[config.mk]
export PLATFORM = ihp-sg13g2
export DESIGN_NAME = micro_sequencer_flat
export DESIGN_NICKNAME = d
export VERILOG_FILES = /design/src/rtl/micro_seq_pkg.sv /design/src/rtl/micro_sequencer_if.sv /design/src/rtl/micro_seq_stack.sv /design/src/rtl/micro_sequencer.sv /design/src/flat_wrapper.sv
export SDC_FILE = /design/constraint.sdc
export NUM_CORES = 1
export LEC_CHECK = 0
export BUFFER_PORTS_ARGS = -buffer_cell sg13g2_buf_2
export CAP_MARGIN = 10
export CORE_UTILIZATION = 25
export CTS_CLUSTER_DIAMETER = 80
export DETAILED_ROUTE_END_ITERATION = 10
export HOLD_SLACK_MARGIN = 0.06
export SYNTH_ARGS = -nofsm -noshare
export SYNTH_HDL_FRONTEND = slang
export SYNTH_SLANG_ARGS = --single-unit
[constraint.sdc]
create_clock -name clk -period 2.2 [get_ports clk]
set_input_delay 0.44 -clock clk [delete_from_list [all_inputs] [get_ports clk]]
set_output_delay 0.44 -clock clk [all_outputs]
set_load 0.02 [all_outputs]
[src/rtl/micro_seq_pkg.sv]
`default_nettype none
// ============================================================================
//  Module   : micro_seq_pkg
//  Purpose  : Shared definitions for the micro_sequencer block. Holds the
//             branch-op encodings, the sequencer state encoding and helpers
//             that locate each field of a microcode word.
//  Contents : OP_* op encodings, state_e, field offset helpers
//  Revision : 1.0 - initial release
// ============================================================================
package micro_seq_pkg;

  // Branch-field encodings. Codes 8..15 are illegal.
  localparam logic [3:0] OP_NEXT = 4'd0;
  localparam logic [3:0] OP_JMP  = 4'd1;
  localparam logic [3:0] OP_JC   = 4'd2;
  localparam logic [3:0] OP_JNC  = 4'd3;
  localparam logic [3:0] OP_WAIT = 4'd4;
  localparam logic [3:0] OP_CALL = 4'd5;
  localparam logic [3:0] OP_RET  = 4'd6;
  localparam logic [3:0] OP_HALT = 4'd7;

  typedef enum logic [1:0] {
    ST_IDLE  = 2'd0,
    ST_FETCH = 2'd1,
    ST_EXEC  = 2'd2,
    ST_WAIT  = 2'd3
  } state_e;

  // Word layout, MSB first: op(4) | target(A) | csel(4) | ctrl(rest).
  function automatic int op_lsb(input int d_width);
    return d_width - 4;
  endfunction

  function automatic int target_lsb(input int a_width, input int d_width);
    return d_width - 4 - a_width;
  endfunction

  function automatic int csel_lsb(input int a_width, input int d_width);
    return d_width - 8 - a_width;
  endfunction

  function automatic int ctrl_width(input int a_width, input int d_width);
    return d_width - 8 - a_width;
  endfunction

endpackage
`default_nettype wire

[src/rtl/micro_sequencer_if.sv]
`default_nettype none
// ============================================================================
//  Module   : micro_sequencer_if
//  Purpose  : Bus between the sequencer and the synchronous microcode ROM.
//  Ports    : rom_addr (seq->ROM), rom_re (seq->ROM),
//             rom_data (ROM->seq, valid the cycle after rom_re)
//  Modports : master = sequencer side, slave = ROM side
//  Revision : 1.0 - initial release
// ============================================================================
interface micro_sequencer_if
  import micro_seq_pkg::*;
#(
  parameter int A_WIDTH = 4,
  parameter int D_WIDTH = 48
);
  logic [A_WIDTH-1:0] rom_addr;
  logic               rom_re;
  logic [D_WIDTH-1:0] rom_data;

  modport master (output rom_addr, output rom_re, input  rom_data);
  modport slave  (input  rom_addr, input  rom_re, output rom_data);
endinterface
`default_nettype wire

[src/rtl/micro_seq_stack.sv]
`default_nettype none
// ============================================================================
//  Module   : micro_seq_stack
//  Purpose  : Return-address LIFO for CALL/RET. Push while full and pop
//             while empty are ignored; the caller flags the error.
//  Ports    : clk, rst_n (async, active low), push, pop, clear (sync,
//             wipes pointer and contents), push_data, top_data (entry a pop
//             would return), full, empty
//  Revision : 1.0 - initial release
// ============================================================================
module micro_seq_stack
  import micro_seq_pkg::*;
#(
  parameter int A_WIDTH     = 4,
  parameter int STACK_DEPTH = 4
) (
  input  wire logic               clk,
  input  wire logic               rst_n,
  input  wire logic               push,
  input  wire logic               pop,
  input  wire logic               clear,
  input  wire logic [A_WIDTH-1:0] push_data,
  output logic      [A_WIDTH-1:0] top_data,
  output logic                    full,
  output logic                    empty
);
  localparam int IDX_W = $clog2(STACK_DEPTH);
  localparam int SP_W  = $clog2(STACK_DEPTH + 1);

  logic [SP_W-1:0]    sp_q, sp_d;
  logic [A_WIDTH-1:0] mem_q [STACK_DEPTH];
  logic [A_WIDTH-1:0] mem_d [STACK_DEPTH];
  logic [IDX_W-1:0]   wr_idx, rd_idx;

  // With a power-of-two depth the low pointer bits are the write slot; the
  // slot below wraps correctly even when sp == STACK_DEPTH.
  assign wr_idx   = sp_q[IDX_W-1:0];
  assign rd_idx   = wr_idx - 1'b1;
  assign top_data = mem_q[rd_idx];
  assign full     = (sp_q == SP_W'(STACK_DEPTH));
  assign empty    = (sp_q == '0);

  always_comb begin
    sp_d  = sp_q;
    mem_d = mem_q;
    if (clear) begin
      sp_d = '0;
      for (int i = 0; i < STACK_DEPTH; i++) mem_d[i] = '0;
    end else if (push && !full) begin
      mem_d[wr_idx] = push_data;
      sp_d          = sp_q + 1'b1;
    end else if (pop && !empty) begin
      sp_d = sp_q - 1'b1;
    end
  end

  always_ff @(posedge clk or negedge rst_n) begin
    if (!rst_n) begin
      sp_q <= '0;
      for (int i = 0; i < STACK_DEPTH; i++) mem_q[i] <= '0;
    end else begin
      sp_q  <= sp_d;
      mem_q <= mem_d;
    end
  end
endmodule
`default_nettype wire

[src/rtl/micro_sequencer.sv]
`default_nettype none
// ============================================================================
//  Module   : micro_sequencer
//  Purpose  : Microprogram sequencer in front of a synchronous microcode ROM.
//             Fetches a word, decodes its branch op, computes the next
//             address and issues the control field as a registered word
//             with a one-cycle strobe.
//  Ports    : clk, rst_n (async, active low), start/start_addr, abort,
//             cond_in[15:0], rom_if (master: rom_addr, rom_re, rom_data),
//             ctrl_out, ctrl_strobe, pc_out, busy, done, error (sticky)
//  Revision : 1.0 - initial release
// ============================================================================
module micro_sequencer
  import micro_seq_pkg::*;
#(
  parameter  int A_WIDTH     = 4,
  parameter  int D_WIDTH     = 48,
  parameter  int STACK_DEPTH = 4,
  localparam int CTRL_WIDTH  = ctrl_width(A_WIDTH, D_WIDTH)
) (
  input  wire logic                  clk,
  input  wire logic                  rst_n,
  input  wire logic                  start,
  input  wire logic [A_WIDTH-1:0]    start_addr,
  input  wire logic                  abort,
  input  wire logic [15:0]           cond_in,
  micro_sequencer_if.master          rom_if,
  output logic      [CTRL_WIDTH-1:0] ctrl_out,
  output logic                       ctrl_strobe,
  output logic      [A_WIDTH-1:0]    pc_out,
  output logic                       busy,
  output logic                       done,
  output logic                       error
);
  localparam int OP_LSB   = op_lsb(D_WIDTH);
  localparam int TGT_LSB  = target_lsb(A_WIDTH, D_WIDTH);
  localparam int CSEL_LSB = csel_lsb(A_WIDTH, D_WIDTH);

  state_e                state_q, state_d;
  logic [A_WIDTH-1:0]    pc_q, pc_d, rom_addr_q, rom_addr_d, pc_out_q, pc_out_d;
  logic                  rom_re_q, rom_re_d, strobe_q, strobe_d;
  logic                  halt_q, halt_d, done_q, error_q, error_d;
  logic [CTRL_WIDTH-1:0] ctrl_q, ctrl_d, wait_ctrl_q, wait_ctrl_d;
  logic [3:0]            wait_csel_q, wait_csel_d;

  logic [3:0]            op, op_csel;
  logic [A_WIDTH-1:0]    op_target, pc_inc, next_pc, stack_top;
  logic [CTRL_WIDTH-1:0] op_ctrl, strobe_ctrl;
  logic                  cond_bit, fetch_en, strobe_en;
  logic                  push, pop, clear, full, empty;

  assign op        = rom_if.rom_data[OP_LSB +: 4];
  assign op_target = rom_if.rom_data[TGT_LSB +: A_WIDTH];
  assign op_csel   = rom_if.rom_data[CSEL_LSB +: 4];
  assign op_ctrl   = rom_if.rom_data[CTRL_WIDTH-1:0];
  assign cond_bit  = cond_in[op_csel];
  assign pc_inc    = pc_q + 1'b1;

  micro_seq_stack #(
    .A_WIDTH    (A_WIDTH),
    .STACK_DEPTH(STACK_DEPTH)
  ) u_stack (
    .clk      (clk),
    .rst_n    (rst_n),
    .push     (push),
    .pop      (pop),
    .clear    (clear),
    .push_data(pc_inc),
    .top_data (stack_top),
    .full     (full),
    .empty    (empty)
  );

  always_comb begin
    state_d     = state_q;
    pc_d        = pc_q;
    rom_addr_d  = rom_addr_q;
    rom_re_d    = 1'b0;
    ctrl_d      = ctrl_q;
    pc_out_d    = pc_out_q;
    strobe_d    = 1'b0;
    halt_d      = 1'b0;
    error_d     = error_q;
    wait_ctrl_d = wait_ctrl_q;
    wait_csel_d = wait_csel_q;
    push        = 1'b0;
    pop         = 1'b0;
    clear       = 1'b0;
    fetch_en    = 1'b0;
    strobe_en   = 1'b0;
    next_pc     = pc_inc;
    strobe_ctrl = op_ctrl;

    case (state_q)
      ST_IDLE: begin
        if (start) begin
          error_d  = 1'b0;
          clear    = 1'b1;
          next_pc  = start_addr;
          fetch_en = 1'b1;
        end
      end
      ST_FETCH: state_d = abort ? ST_IDLE : ST_EXEC;
      ST_EXEC: begin
        if (abort) begin
          state_d = ST_IDLE;
        end else begin
          case (op)
            OP_NEXT: begin fetch_en = 1'b1; strobe_en = 1'b1; end
            OP_JMP:  begin next_pc = op_target; fetch_en = 1'b1; strobe_en = 1'b1; end
            OP_JC: begin
              if (cond_bit) next_pc = op_target;
              fetch_en  = 1'b1;
              strobe_en = 1'b1;
            end
            OP_JNC: begin
              if (!cond_bit) next_pc = op_target;
              fetch_en  = 1'b1;
              strobe_en = 1'b1;
            end
            // The control word is held back until the wait condition fires.
            OP_WAIT: begin
              wait_ctrl_d = op_ctrl;
              wait_csel_d = op_csel;
              state_d     = ST_WAIT;
            end
            OP_CALL: begin
              if (full) begin
                error_d = 1'b1;
                state_d = ST_IDLE;
              end else begin
                push      = 1'b1;
                next_pc   = op_target;
                fetch_en  = 1'b1;
                strobe_en = 1'b1;
              end
            end
            OP_RET: begin
              if (empty) begin
                error_d = 1'b1;
                state_d = ST_IDLE;
              end else begin
                pop       = 1'b1;
                next_pc   = stack_top;
                fetch_en  = 1'b1;
                strobe_en = 1'b1;
              end
            end
            OP_HALT: begin
              strobe_en = 1'b1;
              halt_d    = 1'b1;
              state_d   = ST_IDLE;
            end
            default: begin
              error_d = 1'b1;
              state_d = ST_IDLE;
            end
          endcase
        end
      end
      ST_WAIT: begin
        if (abort) begin
          state_d = ST_IDLE;
        end else if (cond_in[wait_csel_q]) begin
          strobe_ctrl = wait_ctrl_q;
          fetch_en    = 1'b1;
          strobe_en   = 1'b1;
        end
      end
      default: state_d = ST_IDLE;
    endcase

    // rom_re is registered, so it is raised on entry to FETCH and lasts
    // exactly that one cycle.
    if (fetch_en) begin
      pc_d       = next_pc;
      rom_addr_d = next_pc;
      rom_re_d   = 1'b1;
      state_d    = ST_FETCH;
    end
    if (strobe_en) begin
      ctrl_d   = strobe_ctrl;
      pc_out_d = pc_q;
      strobe_d = 1'b1;
    end
  end

  always_ff @(posedge clk or negedge rst_n) begin
    if (!rst_n) begin
      state_q     <= ST_IDLE;
      pc_q        <= '0;
      rom_addr_q  <= '0;
      rom_re_q    <= 1'b0;
      ctrl_q      <= '0;
      pc_out_q    <= '0;
      strobe_q    <= 1'b0;
      halt_q      <= 1'b0;
      done_q      <= 1'b0;
      error_q     <= 1'b0;
      wait_ctrl_q <= '0;
      wait_csel_q <= '0;
    end else begin
      state_q     <= state_d;
      pc_q        <= pc_d;
      rom_addr_q  <= rom_addr_d;
      rom_re_q    <= rom_re_d;
      ctrl_q      <= ctrl_d;
      pc_out_q    <= pc_out_d;
      strobe_q    <= strobe_d;
      halt_q      <= halt_d;
      // done follows the HALT strobe by one cycle.
      done_q      <= halt_q;
      error_q     <= error_d;
      wait_ctrl_q <= wait_ctrl_d;
      wait_csel_q <= wait_csel_d;
    end
  end

  assign rom_if.rom_addr = rom_addr_q;
  assign rom_if.rom_re   = rom_re_q;
  assign ctrl_out        = ctrl_q;
  assign ctrl_strobe     = strobe_q;
  assign pc_out          = pc_out_q;
  assign busy            = (state_q != ST_IDLE);
  assign done            = done_q;
  assign error           = error_q;
endmodule
`default_nettype wire
[src/flat_wrapper.sv]
// flat-port wrapper written by rule: the top's interface ports become plain ports
module micro_sequencer_flat import micro_seq_pkg::*;
#(
  parameter  int A_WIDTH     = 4,
  parameter  int D_WIDTH     = 48,
  parameter  int STACK_DEPTH = 4,
  localparam int CTRL_WIDTH  = ctrl_width(A_WIDTH, D_WIDTH)
)
  (clk, rst_n, start, start_addr, abort, cond_in, ctrl_out, ctrl_strobe, pc_out, busy, done, error, rom_if_rom_addr, rom_if_rom_re, rom_if_rom_data);
  micro_sequencer_if #(.A_WIDTH(A_WIDTH), .D_WIDTH(D_WIDTH)) rom_if_i ();
  input  wire logic clk;
  input  wire logic rst_n;
  input  wire logic start;
  input  wire logic [A_WIDTH-1:0] start_addr;
  input  wire logic abort;
  input  wire logic [15:0] cond_in;
  output logic      [CTRL_WIDTH-1:0] ctrl_out;
  output logic ctrl_strobe;
  output logic      [A_WIDTH-1:0] pc_out;
  output logic busy;
  output logic done;
  output logic error;
  output wire logic [$bits(rom_if_i.rom_addr)-1:0] rom_if_rom_addr;
  output wire logic [$bits(rom_if_i.rom_re)-1:0] rom_if_rom_re;
  input wire logic [$bits(rom_if_i.rom_data)-1:0] rom_if_rom_data;
  assign rom_if_rom_addr = rom_if_i.rom_addr;
  assign rom_if_rom_re = rom_if_i.rom_re;
  assign rom_if_i.rom_data = rom_if_rom_data;
  micro_sequencer #(.A_WIDTH(A_WIDTH), .D_WIDTH(D_WIDTH), .STACK_DEPTH(STACK_DEPTH)) u_core (.clk(clk), .rst_n(rst_n), .start(start), .start_addr(start_addr), .abort(abort), .cond_in(cond_in), .rom_if(rom_if_i), .ctrl_out(ctrl_out), .ctrl_strobe(ctrl_strobe), .pc_out(pc_out), .busy(busy), .done(done), .error(error));
endmodule
Word-level counts from Yosys, hierarchy flattened
Index checks and enable logic that the tools add are counted.
W data, S select, Z words.
{"block": "totals", "elab_cells": 130, "reg_bits": 110}
{"block": "classes", "eq_ne": 20, "n_reduce_logical": 19, "n_mux": 63, "bitwise_logic": 3, "magnitude_cmp": 5, "add_sub_neg": 4}
{"operator": "$mux W36", "n": 3}
{"operator": "$mux W4", "n": 9}
{"operator": "$mux W16", "n": 2}
{"operator": "$mux W1", "n": 25}
{"operator": "$pmux W4 S5", "n": 1}
{"operator": "$bwmux W16", "n": 1}
{"operator": "$eq A4 B3 Y1 const B", "n": 4}
{"operator": "$mux W2", "n": 6}
{"operator": "$pmux W1 S3", "n": 4}
{"operator": "$lt A4 B5 Y1 const B", "n": 2}
{"operator": "$ne A5 B4 Y1 const B", "n": 2}
{"operator": "$mux W3", "n": 3}
{"operator": "$bmux W1 S4", "n": 2}
{"operator": "$bmux W4 S2", "n": 1}
{"operator": "$demux W4 S2", "n": 1}
{"operator": "$eq A4 B2 Y1 const B", "n": 2}
{"operator": "$pmux W2 S4", "n": 1}
{"operator": "$pmux W4 S2", "n": 1}
{"operator": "$ge A3 B3 Y1 const B", "n": 2}
{"operator": "$ne A2 B2 Y1 const B", "n": 3}
{"operator": "$ne A3 B3 Y1 const B", "n": 2}
{"operator": "$not A2 Y3", "n": 2}
{"operator": "$pmux W2 S3", "n": 1}
{"operator": "$reduce_and A6 Y1", "n": 1}
{"operator": "26 further kinds", "n": 33}

Logic depth before layout (Yosys ltp)
Gate-level depths: netlist (run 1).
{"block": "depth", "depth_word": 9, "depth_mapped": 10, "mapped_depth_nobuf": 7}

Cells and area by module
Synthesis (run 1) repeated with hierarchy kept, for this count alone.
{"block": "unflattened", "cells_unflattened": 447, "hier_area_um2": 10331.0}
{"mod": "micro_sequencer", "cells_each": 352, "n_inst": 1, "area_each_um2": 8445.8}
{"mod": "micro_seq_stack", "cells_each": 95, "n_inst": 1, "area_each_um2": 1885.2}

Least setup slack after synthesis (run 1)
OpenSTA, ideal clock, no wires.
{"block": "synth_timing", "kind": "in2reg", "startpoint": "input port rom_if_rom_data[44]", "endpoint": "register u_core.pc_out_q[1] (netlist: u_core.pc_out[1])", "setup_slack_ns": 0.619, "setup_time_ns": 0.123, "arrival_time_ns": 1.459, "n_path_buf": 3, "path_stages": 10, "path_cell_list": "buf_8 > nand2b_2 > or3_2 > a22oi_1 > o21ai_1 > nor2b_2 > nand2b_2 > buf_8 > buf_16 > mux2_1"}
{"block": "synth_between", "elab_chain_cells": 5}
{"element": "start, declared", "line_no": "flat_wrapper.sv:25", "text": "input wire logic [$bits(rom_if_i.rom_data)-1:0] rom_if_rom_data;"}
{"element": "$eq A4 B1 Y1, or another cell as far along", "line_no": "micro_sequencer.sv:108", "text": "case (op)"}
{"element": "$reduce_or A5 Y1 (no line)"}
{"element": "$pmux W1 S3 *", "line_no": "micro_sequencer.sv:108"}
{"element": "$mux W1 *", "line_no": "micro_sequencer.sv:105", "text": "if (abort) begin"}
{"element": "$pmux W1 S2 *", "line_no": "micro_sequencer.sv:94", "text": "case (state_q)"}
{"element": "end signal, assigned", "line_no": "micro_sequencer.sv:208", "text": "pc_out_q <= pc_out_d;"}
{"element": "end, declared", "line_no": "micro_sequencer.sv:40", "text": "logic [A_WIDTH-1:0] pc_q, pc_d, rom_addr_q, rom_addr_d, pc_out_q, pc_out_d;"}
Mark *: on every way between the ends. The rest lies on a longest branch, timed or not.
A chain may end at the register's enable or synchronous reset.

Worst setup path after layout (run 1)
{"block": "layout_timing", "startpoint": "register u_core.wait_csel_q[0]", "endpoint": "register u_core.ctrl_q[13] (netlist: u_core.ctrl_out[13])"}
{"block": "layout_between", "elab_chain_cells": 5}
{"element": "start, declared", "line_no": "micro_sequencer.sv:44", "text": "logic [3:0] wait_csel_q, wait_csel_d;"}
{"element": "start signal, assigned", "line_no": "micro_sequencer.sv:215", "text": "wait_csel_q <= wait_csel_d;"}
{"element": "$bmux W1 S4 *", "line_no": "micro_sequencer.sv:164", "text": "end else if (cond_in[wait_csel_q]) begin"}
{"element": "$mux W1 (implied by the code) *", "line_no": "micro_sequencer.sv:164"}
{"element": "$mux W1 or $mux W36 (tied branches)", "line_no": "micro_sequencer.sv:164"}
{"element": "$mux W1 or $mux W36 (tied branches)", "line_no": "micro_sequencer.sv:162", "text": "if (abort) begin"}
{"element": "$pmux W1 S2 or $mux W36 (tied branches)", "line_no": "micro_sequencer.sv:94"}
{"element": "end signal, assigned", "line_no": "micro_sequencer.sv:207", "text": "ctrl_q <= ctrl_d;"}
{"element": "end, declared", "line_no": "micro_sequencer.sv:43", "text": "logic [CTRL_WIDTH-1:0] ctrl_q, ctrl_d, wait_ctrl_q, wait_ctrl_d;"}
Mark *: on every way between the ends. The rest lies on a longest branch, timed or not. The select of a mux whose other input is x is not followed.

==> results.sh, run 1 <==
export IMPL_start_util=0.253
export IMPL_cts_setup_buffers=0
export IMPL_hold_path_class="flip-flop to flip-flop"
export IMPL_clock_sinks=110
export IMPL_drt_total_wl_um=20000
export IMPL_postCtsResizedCells=0
export IMPL_gr_total_overflow=0
export IMPL_fin_cells=608
export IMPL_place_gp_congestion=0.534
export IMPL_nets=680
export IMPL_post_route_period_util=0.833
export IMPL_grtUsageTotal=0.0472
export IMPL_drc=0
export IMPL_synth_xor_area_frac=0.0114
export IMPL_multiInputGateArea_um2=4210
export IMPL_portBuffers=120
export IMPL_clockBufferDepth=2
export IMPL_setup_viol=0
export IMPL_cp_required_ns=2.39
export IMPL_maxCapViolations=0
export IMPL_cts_max_level=4
export IMPL_ys_dominant_reg_cell="dfrbpq_1"
export IMPL_fin_worst_skew_ns=0.0213
export IMPL_final_hold_viol_count=0
export IMPL_wl_per_cell_um=32.9
export IMPL_syn_inst=448
export IMPL_synth_compound_area_share=0.0285
export IMPL_grt_max_degree=17
export IMPL_crit_chain="buf_1, nand2_1, nand4_1, nand4_1, o21ai_1, buf_2, buf_1, mux2_1, mux2_1"
export IMPL_max_freq_mhz=546
export IMPL_rsz0062_at_grt="no"
export IMPL_critPathMaxStageDelay_ns=0.26
export IMPL_synthesis_nets=520
export IMPL_start_kind="flip-flop"
export IMPL_grt_pass1_wl_um=29300
export IMPL_synth_simple_area_share=0.115
export IMPL_fin_setup_tns_ns=0
export IMPL_num_antenna_cells=0
export IMPL_antenna_found_initial=0
export IMPL_clockRootBuffer="buf_8"
export IMPL_endpoint_kind="flip-flop"
export IMPL_cts_tree="done"
export IMPL_dp_hpwl_um=16100
export IMPL_synth_area_um2=10200
export IMPL_slowest_stage="buf_1"
export IMPL_fp_row_count=53
export IMPL_avgSynthCellArea_um2=22.7
export IMPL_cts_inserted_buffers=17
export IMPL_critPathArrivalTime_ns=2.02
export IMPL_most_common_layout_cells="128 x mux2_1, 124 x buf_2, 110 x dfrbpq_1"
export IMPL_drive_gt1_frac=0.258
export IMPL_clk_pin_slew_ns=0.03
export IMPL_synth_comb_area_leader="multiplexers"
export IMPL_violations="fanout limit"
export IMPL_dp_cells=589
export IMPL_ys_seq_area_frac=0.529
export IMPL_register_area_um2=5390
export IMPL_clk_latency_ns=0.31
export IMPL_worstSetupPathType="flip-flop to flip-flop"
export IMPL_drv_slew=0
export IMPL_die_y_um=237
export IMPL_grt_pass1_vias=4214
export IMPL_status="complete, but fails checks"
export IMPL_fp_dieW_um=237
export IMPL_synth_seq_cells=110
export IMPL_drt_iter0_drc=152
export IMPL_powerDensity_nw_per_um2=539
export IMPL_worstPathMaxFanout=8
export IMPL_dr_pass1_iters=4
export IMPL_slew_headroom=0.871
export IMPL_viasPerCell=6.25
export IMPL_synthMuxAreaShare=0.258
export IMPL_core_um2=40300
export IMPL_worst_pin_slew_ns=0.323
export IMPL_ant_nets=0
export IMPL_drv_fanout=1
export IMPL_vias=3802
export IMPL_yosysUniqueCellTypes=37
export IMPL_syn_to_final_growth_pct=16.7
export IMPL_final_common_cell="mux2_1"
export IMPL_die_area_um2=56100
export IMPL_finalWorstPathRequiredPeriod_ns=1.83
export IMPL_p_leak_nw=1850
export IMPL_yosysWarnings=1
export IMPL_n_fill_cell=2637
export IMPL_holdBufCountCts=0
export IMPL_ir_drop_v=0.00724
export IMPL_pin_count=121
export IMPL_tap_cells=0
==> cells in the mapped netlist (all sizes together), types with 2 or more instances <==
cell type / number / share of area
a21oi: 7 / 0.0062
a22oi: 5 / 0.0053
and2: 4 / 0.0036
and3: 2 / 0.0025
buf: 30 / 0.053
dfrbpq: 110 / 0.53
inv: 9 / 0.0050
mux2: 128 / 0.23
mux4: 8 / 0.030
nand2: 21 / 0.015
nand2b: 14 / 0.015
nand3: 17 / 0.015
nand3b: 3 / 0.0037
nand4: 7 / 0.0075
nor2: 26 / 0.019
nor2b: 6 / 0.0057
nor3: 11 / 0.012
nor4: 5 / 0.0064
o21ai: 16 / 0.014
or2: 6 / 0.0055
or3: 3 / 0.0039
xnor2: 6 / 0.0086
xor2: 2 / 0.0029
==> critical path, delay by kind of cell (launching register included) <==
kind                   cells  cell delay (ns)
AO/OA/AOI/OAI              1             0.25
buffers and inverters      3             0.67
flip-flops                 1             0.20
multiplexers               2             0.33
AND/OR/NAND/NOR            3             0.26
==> routing by layer <==
metal | part of all wire | GRT usage | up-vias | routed length [um]
Metal4 | 0.015 | 0.00232 | 0 | 309
Metal3 | 0.47 | 0.0802 | 31 | 9400
Metal2 | 0.51 | 0.109 | 1763 | 10300
Metal1 | - | - | 2008 | -
Metal5 | 0 | 0 | - | 0
==> cell type report <==
cell class | instances | share of cell area
clock inverter | 2 | 0.000916
timing repair buffer | 171 | 0.125
multi-input combinational | 299 | 0.354
clock buffer | 17 | 0.0630
sequential | 110 | 0.453
inverter | 9 | 0.00427
==> final timing paths <==
check,slack (ns),end,from,cells past startpoint
setup / recovery,0.37,u_core.ctrl_out[13]$_DFFE_PN0P_,u_core.wait_csel_q[0]$_DFFE_PN0P_,9
hold / removal,0.18,u_core.done$_DFF_PN0_,u_core.halt_q$_DFF_PN0_,0
setup reg to reg,0.37,u_core.ctrl_out[13]$_DFFE_PN0P_,u_core.wait_csel_q[0]$_DFFE_PN0P_,9
hold reg to reg,0.18,u_core.done$_DFF_PN0_,u_core.halt_q$_DFF_PN0_,0
max in group asynchronous,1.30,u_core.ctrl_out[14]$_DFFE_PN0P_,rst_n,3
min in group asynchronous,0.54,u_core.u_stack.sp_q[2]$_DFFE_PN0P_,rst_n,2
==> sequential cells by signal (all words and copies together), names as in the netlist <==
signal	cells
u_core.wait_ctrl_q	36
u_core.pc_out	4
u_core.state_q	2
u_core.wait_csel_q	4
u_core.ctrl_strobe	1
u_core.pc_q	4
u_core.u_stack.sp_q	3
u_core.done	1
u_core.rom_if.rom_re	1
u_core.error	1
u_core.ctrl_out	36
u_core.u_stack.mem_q	16
u_core.halt_q	1
==> power breakdown <==
group          internal (W)  switching [W]
clock network       0.00109       0.000572
logic              0.000560       0.000608
registers           0.00337       0.000206
==> logic make-up after synthesis <==
kind of cell           after synthesis
AO/OA/AOI/OAI                       30
XOR/XNOR                             8
buffers and inverters               39
flip-flops                         110
multiplexers                       136
AND/OR/NAND/NOR                    125
==> metrics by stage <==
| step | setup slack [ns] | utilization | hold WS, ns | area (um2) | power [W] |
|---|---|---|---|---|---|
| 3_5_place_dp | 0.107 | 0.276 | 0.202 | 11100 | 0.00479 |
| 5_1_grt | 0.128 | 0.295 | 0.132 | 11900 | 0.00666 |
| 4_1_cts | 0.313 | 0.295 | 0.193 | 11900 | 0.00647 |
| 3_3_place_gp | 0.145 | 0.276 | 0.202 | 11100 | 0.00479 |
| 2_1_floorplan | 0.619 | - | 0.184 | 10200 | 0.00424 |
| 6_report | 0.367 | 0.295 | 0.182 | 11900 | 0.00640 |
Note: power is estimated with default switching activity, not from simulation.
==> run 2: changes to the inputs <==
--- a/config.mk
+++ b/config.mk
@@ -5,6 +5,7 @@
 export SDC_FILE = /design/constraint.sdc
 export NUM_CORES = 1
 export LEC_CHECK = 0
+export ABC_AREA = 1
 export BUFFER_PORTS_ARGS = -buffer_cell sg13g2_buf_2
 export CAP_MARGIN = 10
 export CORE_UTILIZATION = 25
==> constraint.sdc (replaced) <==
create_clock -name clk -period 1.9 [get_ports clk]
set_input_delay 0.38 -clock clk [delete_from_list [all_inputs] [get_ports clk]]
set_output_delay 0.38 -clock clk [all_outputs]
set_load 0.02 [all_outputs]
==> run 2 against run 1 <==
Compared with the run above: routed wire length rose by 12%; cell count grew 43%; via count up 30%; global-route usage rose by 0.66 points; the flow still finishes with violations (fanout limit); sequential power increased by 17%; synthesized cell count rose by 52%; setup slack got worse by 0.12 ns.
==> results.sh, run 2 <==
export IMPL_status="complete, but fails checks"
export IMPL_violations="fanout limit"
export IMPL_hold_depth=0
export IMPL_yosysUniqueCellTypes=31
export IMPL_drive_gt1_frac=0.220
export IMPL_synth_top_cell_by_area="dfrbpq_1"
export IMPL_grtUsageTotal=0.0538
export IMPL_wl_per_cell_um=25.9
export IMPL_post_route_period_util=0.870
export IMPL_syn_inst=681
export IMPL_grt_pass1_vias=5285
export IMPL_core_um2=40700
export IMPL_synth_comb_area_leader="simple AND/OR/NAND/NOR gates"
export IMPL_pin_count=121
export IMPL_crit_start="u_core.wait_csel_q[2]$_DFFE_PN0P_"
export IMPL_route_metal4_wl_um=393
export IMPL_synthMuxAreaShare=0.00526
export IMPL_min_delay_start="u_core.halt_q$_DFF_PN0_"
export IMPL_clock_sinks=110
export IMPL_num_antenna_cells=0
export IMPL_final_hold_viol_count=0
export IMPL_dpl_cell_area_um2=11500
export IMPL_finalWorstPathRequiredPeriod_ns=1.65
export IMPL_finalInstanceArea_um2=12300
export IMPL_metal2Wirelength_um=12000
export IMPL_maxCapViolations=0
export IMPL_tap_cells=0
export IMPL_critPathArrivalTime_ns=1.84
export IMPL_drv_slew=0
export IMPL_die_area_um2=56800
export IMPL_setup_viol=0
export IMPL_rsz0062_at_grt="no"
export IMPL_synth_compound_area_share=0.166
export IMPL_regToRegStartpoint="u_core.wait_csel_q[2]$_DFFE_PN0P_"
export IMPL_ant_nets=0
export IMPL_start_util=0.254
export IMPL_nets=939
export IMPL_cts_tree="done"
export IMPL_final_common_cell="nand2_1"
export IMPL_wl_metal3_um=10000
export IMPL_synth_area_leaders="dfrbpq_1 52%, nand2_1 9.3%, o21ai_1 8.3%"
export IMPL_hold_path_class="flip-flop to flip-flop"
export IMPL_cp_required_ns=2.08
export IMPL_fin_worst_skew_ns=0.0132
export IMPL_ys_dominant_reg_cell="dfrbpq_1"
export IMPL_most_common_layout_cells="132 x nand2_1, 131 x buf_2, 110 x dfrbpq_1"
export IMPL_max_freq_mhz=605
export IMPL_worstSetupPathType="flip-flop to flip-flop"
export IMPL_fp_row_count=53
export IMPL_ir_drop_v=0.00613
export IMPL_drt_iter0_drc=194
export IMPL_drv_fanout=1
export IMPL_fin_setup_tns_ns=0
export IMPL_synth_xor_area_frac=0.00561
export IMPL_place_gp_congestion=0.511
export IMPL_worstPathMaxFanout=8
export IMPL_yosysWarnings=1
export IMPL_drc=0
export IMPL_clk_pin_slew_ns=0.03
export IMPL_synth_simple_area_share=0.204
export IMPL_gr_total_overflow=0
export IMPL_endpoint_kind="flip-flop"
export IMPL_drt_total_wl_um=22500
export IMPL_vias=4943
export IMPL_grt_max_degree=17
export IMPL_avgSynthCellArea_um2=15.2
export IMPL_slew_headroom=0.876
export IMPL_portBuffers=120
export IMPL_dp_hpwl_um=18100
export IMPL_viasPerCell=5.70
export IMPL_syn_to_final_growth_pct=19.0
export IMPL_synth_common_cells="132 x nand2_1, 110 x dfrbpq_1, 95 x o21ai_1"
export IMPL_ys_seq_area_frac=0.521
export IMPL_antenna_found_initial=0
export IMPL_synth_seq_cells=110
export IMPL_clockBufferDepth=2
export IMPL_p_leak_nw=1830
export IMPL_grt_pass1_wl_um=35100
export IMPL_start_kind="flip-flop"
export IMPL_postCtsResizedCells=0
export IMPL_synth_area_um2=10300
export IMPL_dr_pass1_iters=4
export IMPL_clk_latency_ns=0.31
export IMPL_clockRootBuffer="buf_8"
export IMPL_synthesis_nets=753
export IMPL_cts_max_level=4
export IMPL_cts_inserted_buffers=17
export IMPL_n_fill_cell=2757
export IMPL_synth_most_common_cell="nand2_1"
export IMPL_worst_pin_slew_ns=0.310
export IMPL_die_y_um=238
export IMPL_fp_dieW_um=238
export IMPL_reg2reg_depth=13
export IMPL_yosysTopAreaCellShare=0.521
export IMPL_powerDensity_nw_per_um2=632
-- run 2: changes by cell type after synthesis, moves of 20 or more --
cell / change
mux2_1: -125
nand2_1: +111
o21ai_1: +79
inv_1: +72
nor2_1: +54
a21oi_1: +38
a21oi_2: +20
-- run 2: path summary, 6_finish.rpt --
check / slack, ns / end
max in group asynchronous: 1.03 / u_core.ctrl_out[1]$_DFFE_PN0P_
worst max-delay path: 0.25 / u_core.ctrl_out[26]$_DFFE_PN0P_
worst max register to register: 0.25 / u_core.ctrl_out[26]$_DFFE_PN0P_
worst min-delay path: 0.19 / u_core.done$_DFF_PN0_
min in group asynchronous: 0.33 / u_core.error$_DFFE_PN0P_
worst min register to register: 0.19 / u_core.done$_DFF_PN0_
-- run 2: per-stage QoR --
stage / hold slack (ns) / instances / setup WS [ns] / total power, W / utilization
final: 0.193 / 867 / 0.247 / 0.00778 / 0.303
after global routing: 0.200 / 867 / 0.0311 / 0.00815 / 0.303
after CTS: 0.194 / 866 / 0.142 / 0.00785 / 0.302
after detailed placement: 0.185 / 847 / 0.0667 / 0.00589 / 0.284
after global placement: 0.186 / 847 / 0.0754 / 0.00586 / 0.284
after floorplan: 0.184 / 681 / 0.494 / 0.00514 / -
-- run 2: worst max-delay path, cell delays in order (launching register included) --
cell      delay [ns]
dfrbpq_1        0.26
buf_4           0.16
a21oi_1         0.07
o21ai_1         0.05
nand3_1         0.10
nand3b_1        0.06
nand2_1         0.08
nand2_1         0.11
buf_2           0.14
buf_2           0.13
buf_1           0.17
nand2_1         0.08
o21ai_1         0.06
a21oi_1         0.08
-- run 2: what timing repair did --
action,CTS,global route
hold buffers,0,0
setup buffers,0,1
setup endpoints to repair,0,20
-- run 2: layer usage --
| metal | vias to the layer above | global-route usage | part of all wire |
|---|---|---|---|
| Metal5 | - | 0 | 0 |
| Metal4 | 0 | 0.000230 | 0.018 |
| Metal3 | 73 | 0.0880 | 0.45 |
| Metal2 | 2219 | 0.131 | 0.53 |
| Metal1 | 2651 | - | - |
-- run 2: kinds of logic after synthesis --
| family | after synthesis |
|---|---|
| and+or+nand+nor | 271 |
| muxes | 3 |
| buffers and inverters | 119 |
| xor gates and xnor gates | 4 |
| DFF | 110 |
| AOI/OAI and AO/OA | 174 |
-- run 2: area by class of cell --
class                      instances  area, um2  area share
clock inverter                     2       10.9    0.000884
clock buffer                      17        749      0.0609
multi-input combinational        452       3940       0.320
sequential                       110       5390       0.438
inverter                          86        494      0.0401
timing repair buffer             200       1730       0.140
-- run 2: report_power, final --
group          switching, W  total (W)  internal, W
clock network      0.000674    0.00194      0.00127
registers          0.000249    0.00418      0.00393
logic               0.00104    0.00166     0.000623
total               0.00196    0.00778      0.00582
==> run 3: changes to the inputs <==
--- a/config.mk
+++ b/config.mk
@@ -6,12 +6,13 @@
 export NUM_CORES = 1
 export LEC_CHECK = 0
 export ABC_AREA = 1
-export BUFFER_PORTS_ARGS = -buffer_cell sg13g2_buf_2
+export BUFFER_PORTS_ARGS = -buffer_cell sg13g2_buf_4
 export CAP_MARGIN = 10
 export CORE_UTILIZATION = 25
 export CTS_CLUSTER_DIAMETER = 80
 export DETAILED_ROUTE_END_ITERATION = 10
 export HOLD_SLACK_MARGIN = 0.06
+export RECOVER_POWER = 50
 export SYNTH_ARGS = -nofsm -noshare
 export SYNTH_HDL_FRONTEND = slang
 export SYNTH_SLANG_ARGS = --single-unit
==> run 3 against run 2 <==
Compared with the run above: setup slack got worse by 0.0019 ns; sequential power about the same; first-iteration DRC count rose by 16%; the flow still finishes with violations (fanout limit); critical path depth is 3 lower; combinational power is 4% higher; sequential share of layout area fell by 1.6 points.
==> results.sh, run 3 (same netlist as run 2, synthesis figures left out) <==
export IMPL_rsz0062_at_grt="no"
export IMPL_pin_count=121
export IMPL_clock_sinks=110
export IMPL_endpoint_kind="flip-flop"
export IMPL_portBuffers=120
export IMPL_vias=4845
export IMPL_powerDensity_nw_per_um2=614
export IMPL_drc=0
export IMPL_use_metal3=0.0857
export IMPL_status="complete, but fails checks"
export IMPL_reg2reg_slack_ns=0.25
export IMPL_postCtsResizedCells=0
export IMPL_p_total_w=0.00785
export IMPL_dp_hpwl_um=17600
export IMPL_setup_viol=0
export IMPL_pre_cts_ws_ns=0.127
export IMPL_drive_gt1_frac=0.190
export IMPL_crit_start="u_core.u_stack.sp_q[1]$_DFFE_PN0P_"
export IMPL_finalWorstSetupSlack_ns=0.245
export IMPL_slowest_stage="nand3_1"
export IMPL_ant_nets=0
export IMPL_route_metal4_wl_um=159
export IMPL_max_freq_mhz=604
export IMPL_drt_iter0_drc=226
export IMPL_fin_setup_tns_ns=0
export IMPL_gr_total_overflow=0
export IMPL_r2r_end="u_core.ctrl_out[3]$_DFFE_PN0P_"
export IMPL_core_um2=40700
export IMPL_most_common_layout_cells="132 x nand2_1, 110 x dfrbpq_1, 97 x buf_4"
export IMPL_use_metal4=0.000766
export IMPL_cts_tree="done"
export IMPL_finalWorstPathRequiredPeriod_ns=1.65
export IMPL_cp_endpoint="u_core.ctrl_out[3]$_DFFE_PN0P_"
export IMPL_regToRegStartpoint="u_core.u_stack.sp_q[1]$_DFFE_PN0P_"
export IMPL_antenna_found_initial=0
export IMPL_fin_worst_skew_ns=0.00325
export IMPL_busiest_layer="Metal2"
export IMPL_crit_family="simple AND/OR/NAND/NOR gates"
export IMPL_holdBufCountCts=0
export IMPL_reg2reg_depth=10
export IMPL_post_route_period_util=0.871
export IMPL_maxCapViolations=0
export IMPL_crit_buf_inv=3
export IMPL_fp_row_count=53
export IMPL_slew_headroom=0.875
export IMPL_final_common_cell="nand2_1"
export IMPL_drt_total_wl_um=21700
export IMPL_num_antenna_cells=0
export IMPL_clockBufferDepth=2
export IMPL_hold_path_class="flip-flop to flip-flop"
export IMPL_start_util=0.254
export IMPL_cts_max_level=4
export IMPL_p_leak_nw=1820
export IMPL_violations="fanout limit"
export IMPL_worstPathMaxFanout=8
export IMPL_dr_pass1_iters=4
export IMPL_clk_latency_ns=0.30
export IMPL_ir_drop_v=0.00479
export IMPL_critPathMaxStageDelay_ns=0.22
export IMPL_crit_chain="nor2_2, nand2_1, inv_1, nor2_1, o21ai_1, nand3_1, buf_1, buf_1, nor2_1, a21oi_2"
export IMPL_syn_to_final_growth_pct=23.6
export IMPL_cts_inserted_buffers=17
export IMPL_grt_pass1_wl_um=34200
export IMPL_viasPerCell=5.59
export IMPL_start_kind="flip-flop"
export IMPL_wl_per_cell_um=25.0
export IMPL_worstSetupPathType="flip-flop to flip-flop"
export IMPL_die_y_um=238
export IMPL_drv_fanout=1
export IMPL_place_gp_congestion=0.504
export IMPL_critPathArrivalTime_ns=1.83
export IMPL_clockRootBuffer="buf_8"
export IMPL_tap_cells=0
export IMPL_grt_pass1_vias=5249
export IMPL_grtUsageTotal=0.0521
export IMPL_worst_pin_slew_ns=0.312
export IMPL_fp_dieW_um=238
export IMPL_final_hold_viol_count=0
export IMPL_cp_required_ns=2.08
export IMPL_metal2Wirelength_um=11800
export IMPL_grt_max_degree=17
export IMPL_die_area_um2=56800
export IMPL_nets=939
export IMPL_cp_num_cells=10
export IMPL_wl_metal3_um=9690
export IMPL_clk_pin_slew_ns=0.03
export IMPL_drv_slew=0
export IMPL_grt_metal2_usage=0.126
export IMPL_cts_setup_buffers=0
-- run 3: layer usage --
| layer | share of wire | vias to the layer above |
|---|---|---|
| Metal1 | - | 2648 |
| Metal2 | 0.55 | 2160 |
| Metal3 | 0.45 | 35 |
| Metal4 | 0.0073 | 2 |
| Metal5 | 0.000046 | - |
-- run 3: metrics by stage --
stage          std cells   util  hold WS [ns]  instance area [um2]
6_report             867  0.314         0.193                12800
5_1_grt              867  0.314         0.197                12800
4_1_cts              867  0.319         0.193                13000
3_5_place_dp         848  0.300         0.185                12200
3_3_place_gp         848  0.300         0.189                12200
2_1_floorplan        681      -         0.184                10300
-- run 3: worst min-delay path by stage --
stage	start	endpoint	slack, ns	cells past startpoint
finish	u_core.halt_q$_DFF_PN0_	u_core.done$_DFF_PN0_	0.19	0
global placement	u_core.halt_q$_DFF_PN0_	u_core.done$_DFF_PN0_	0.19	0
floorplan	u_core.halt_q$_DFF_PN0_	u_core.done$_DFF_PN0_	0.18	0
detailed placement	u_core.halt_q$_DFF_PN0_	u_core.done$_DFF_PN0_	0.18	0
CTS	u_core.halt_q$_DFF_PN0_	u_core.done$_DFF_PN0_	0.19	0
global route	u_core.halt_q$_DFF_PN0_	u_core.done$_DFF_PN0_	0.20	0
-- run 3: area by class of cell --
class / count / area (um2)
multi-input cells: 452 / 3940
clock buffers: 17 / 749
flip-flops and latches: 110 / 5390
clock inverters: 2 / 10.9
repair buffers: 200 / 2210
fillers: 2711 / 27900
inverters: 86 / 494
-- run 3: where the power goes --
part	internal, W	switching, W
logic	0.000722	0.00100
registers	0.00393	0.000268
clock network	0.00126	0.000659
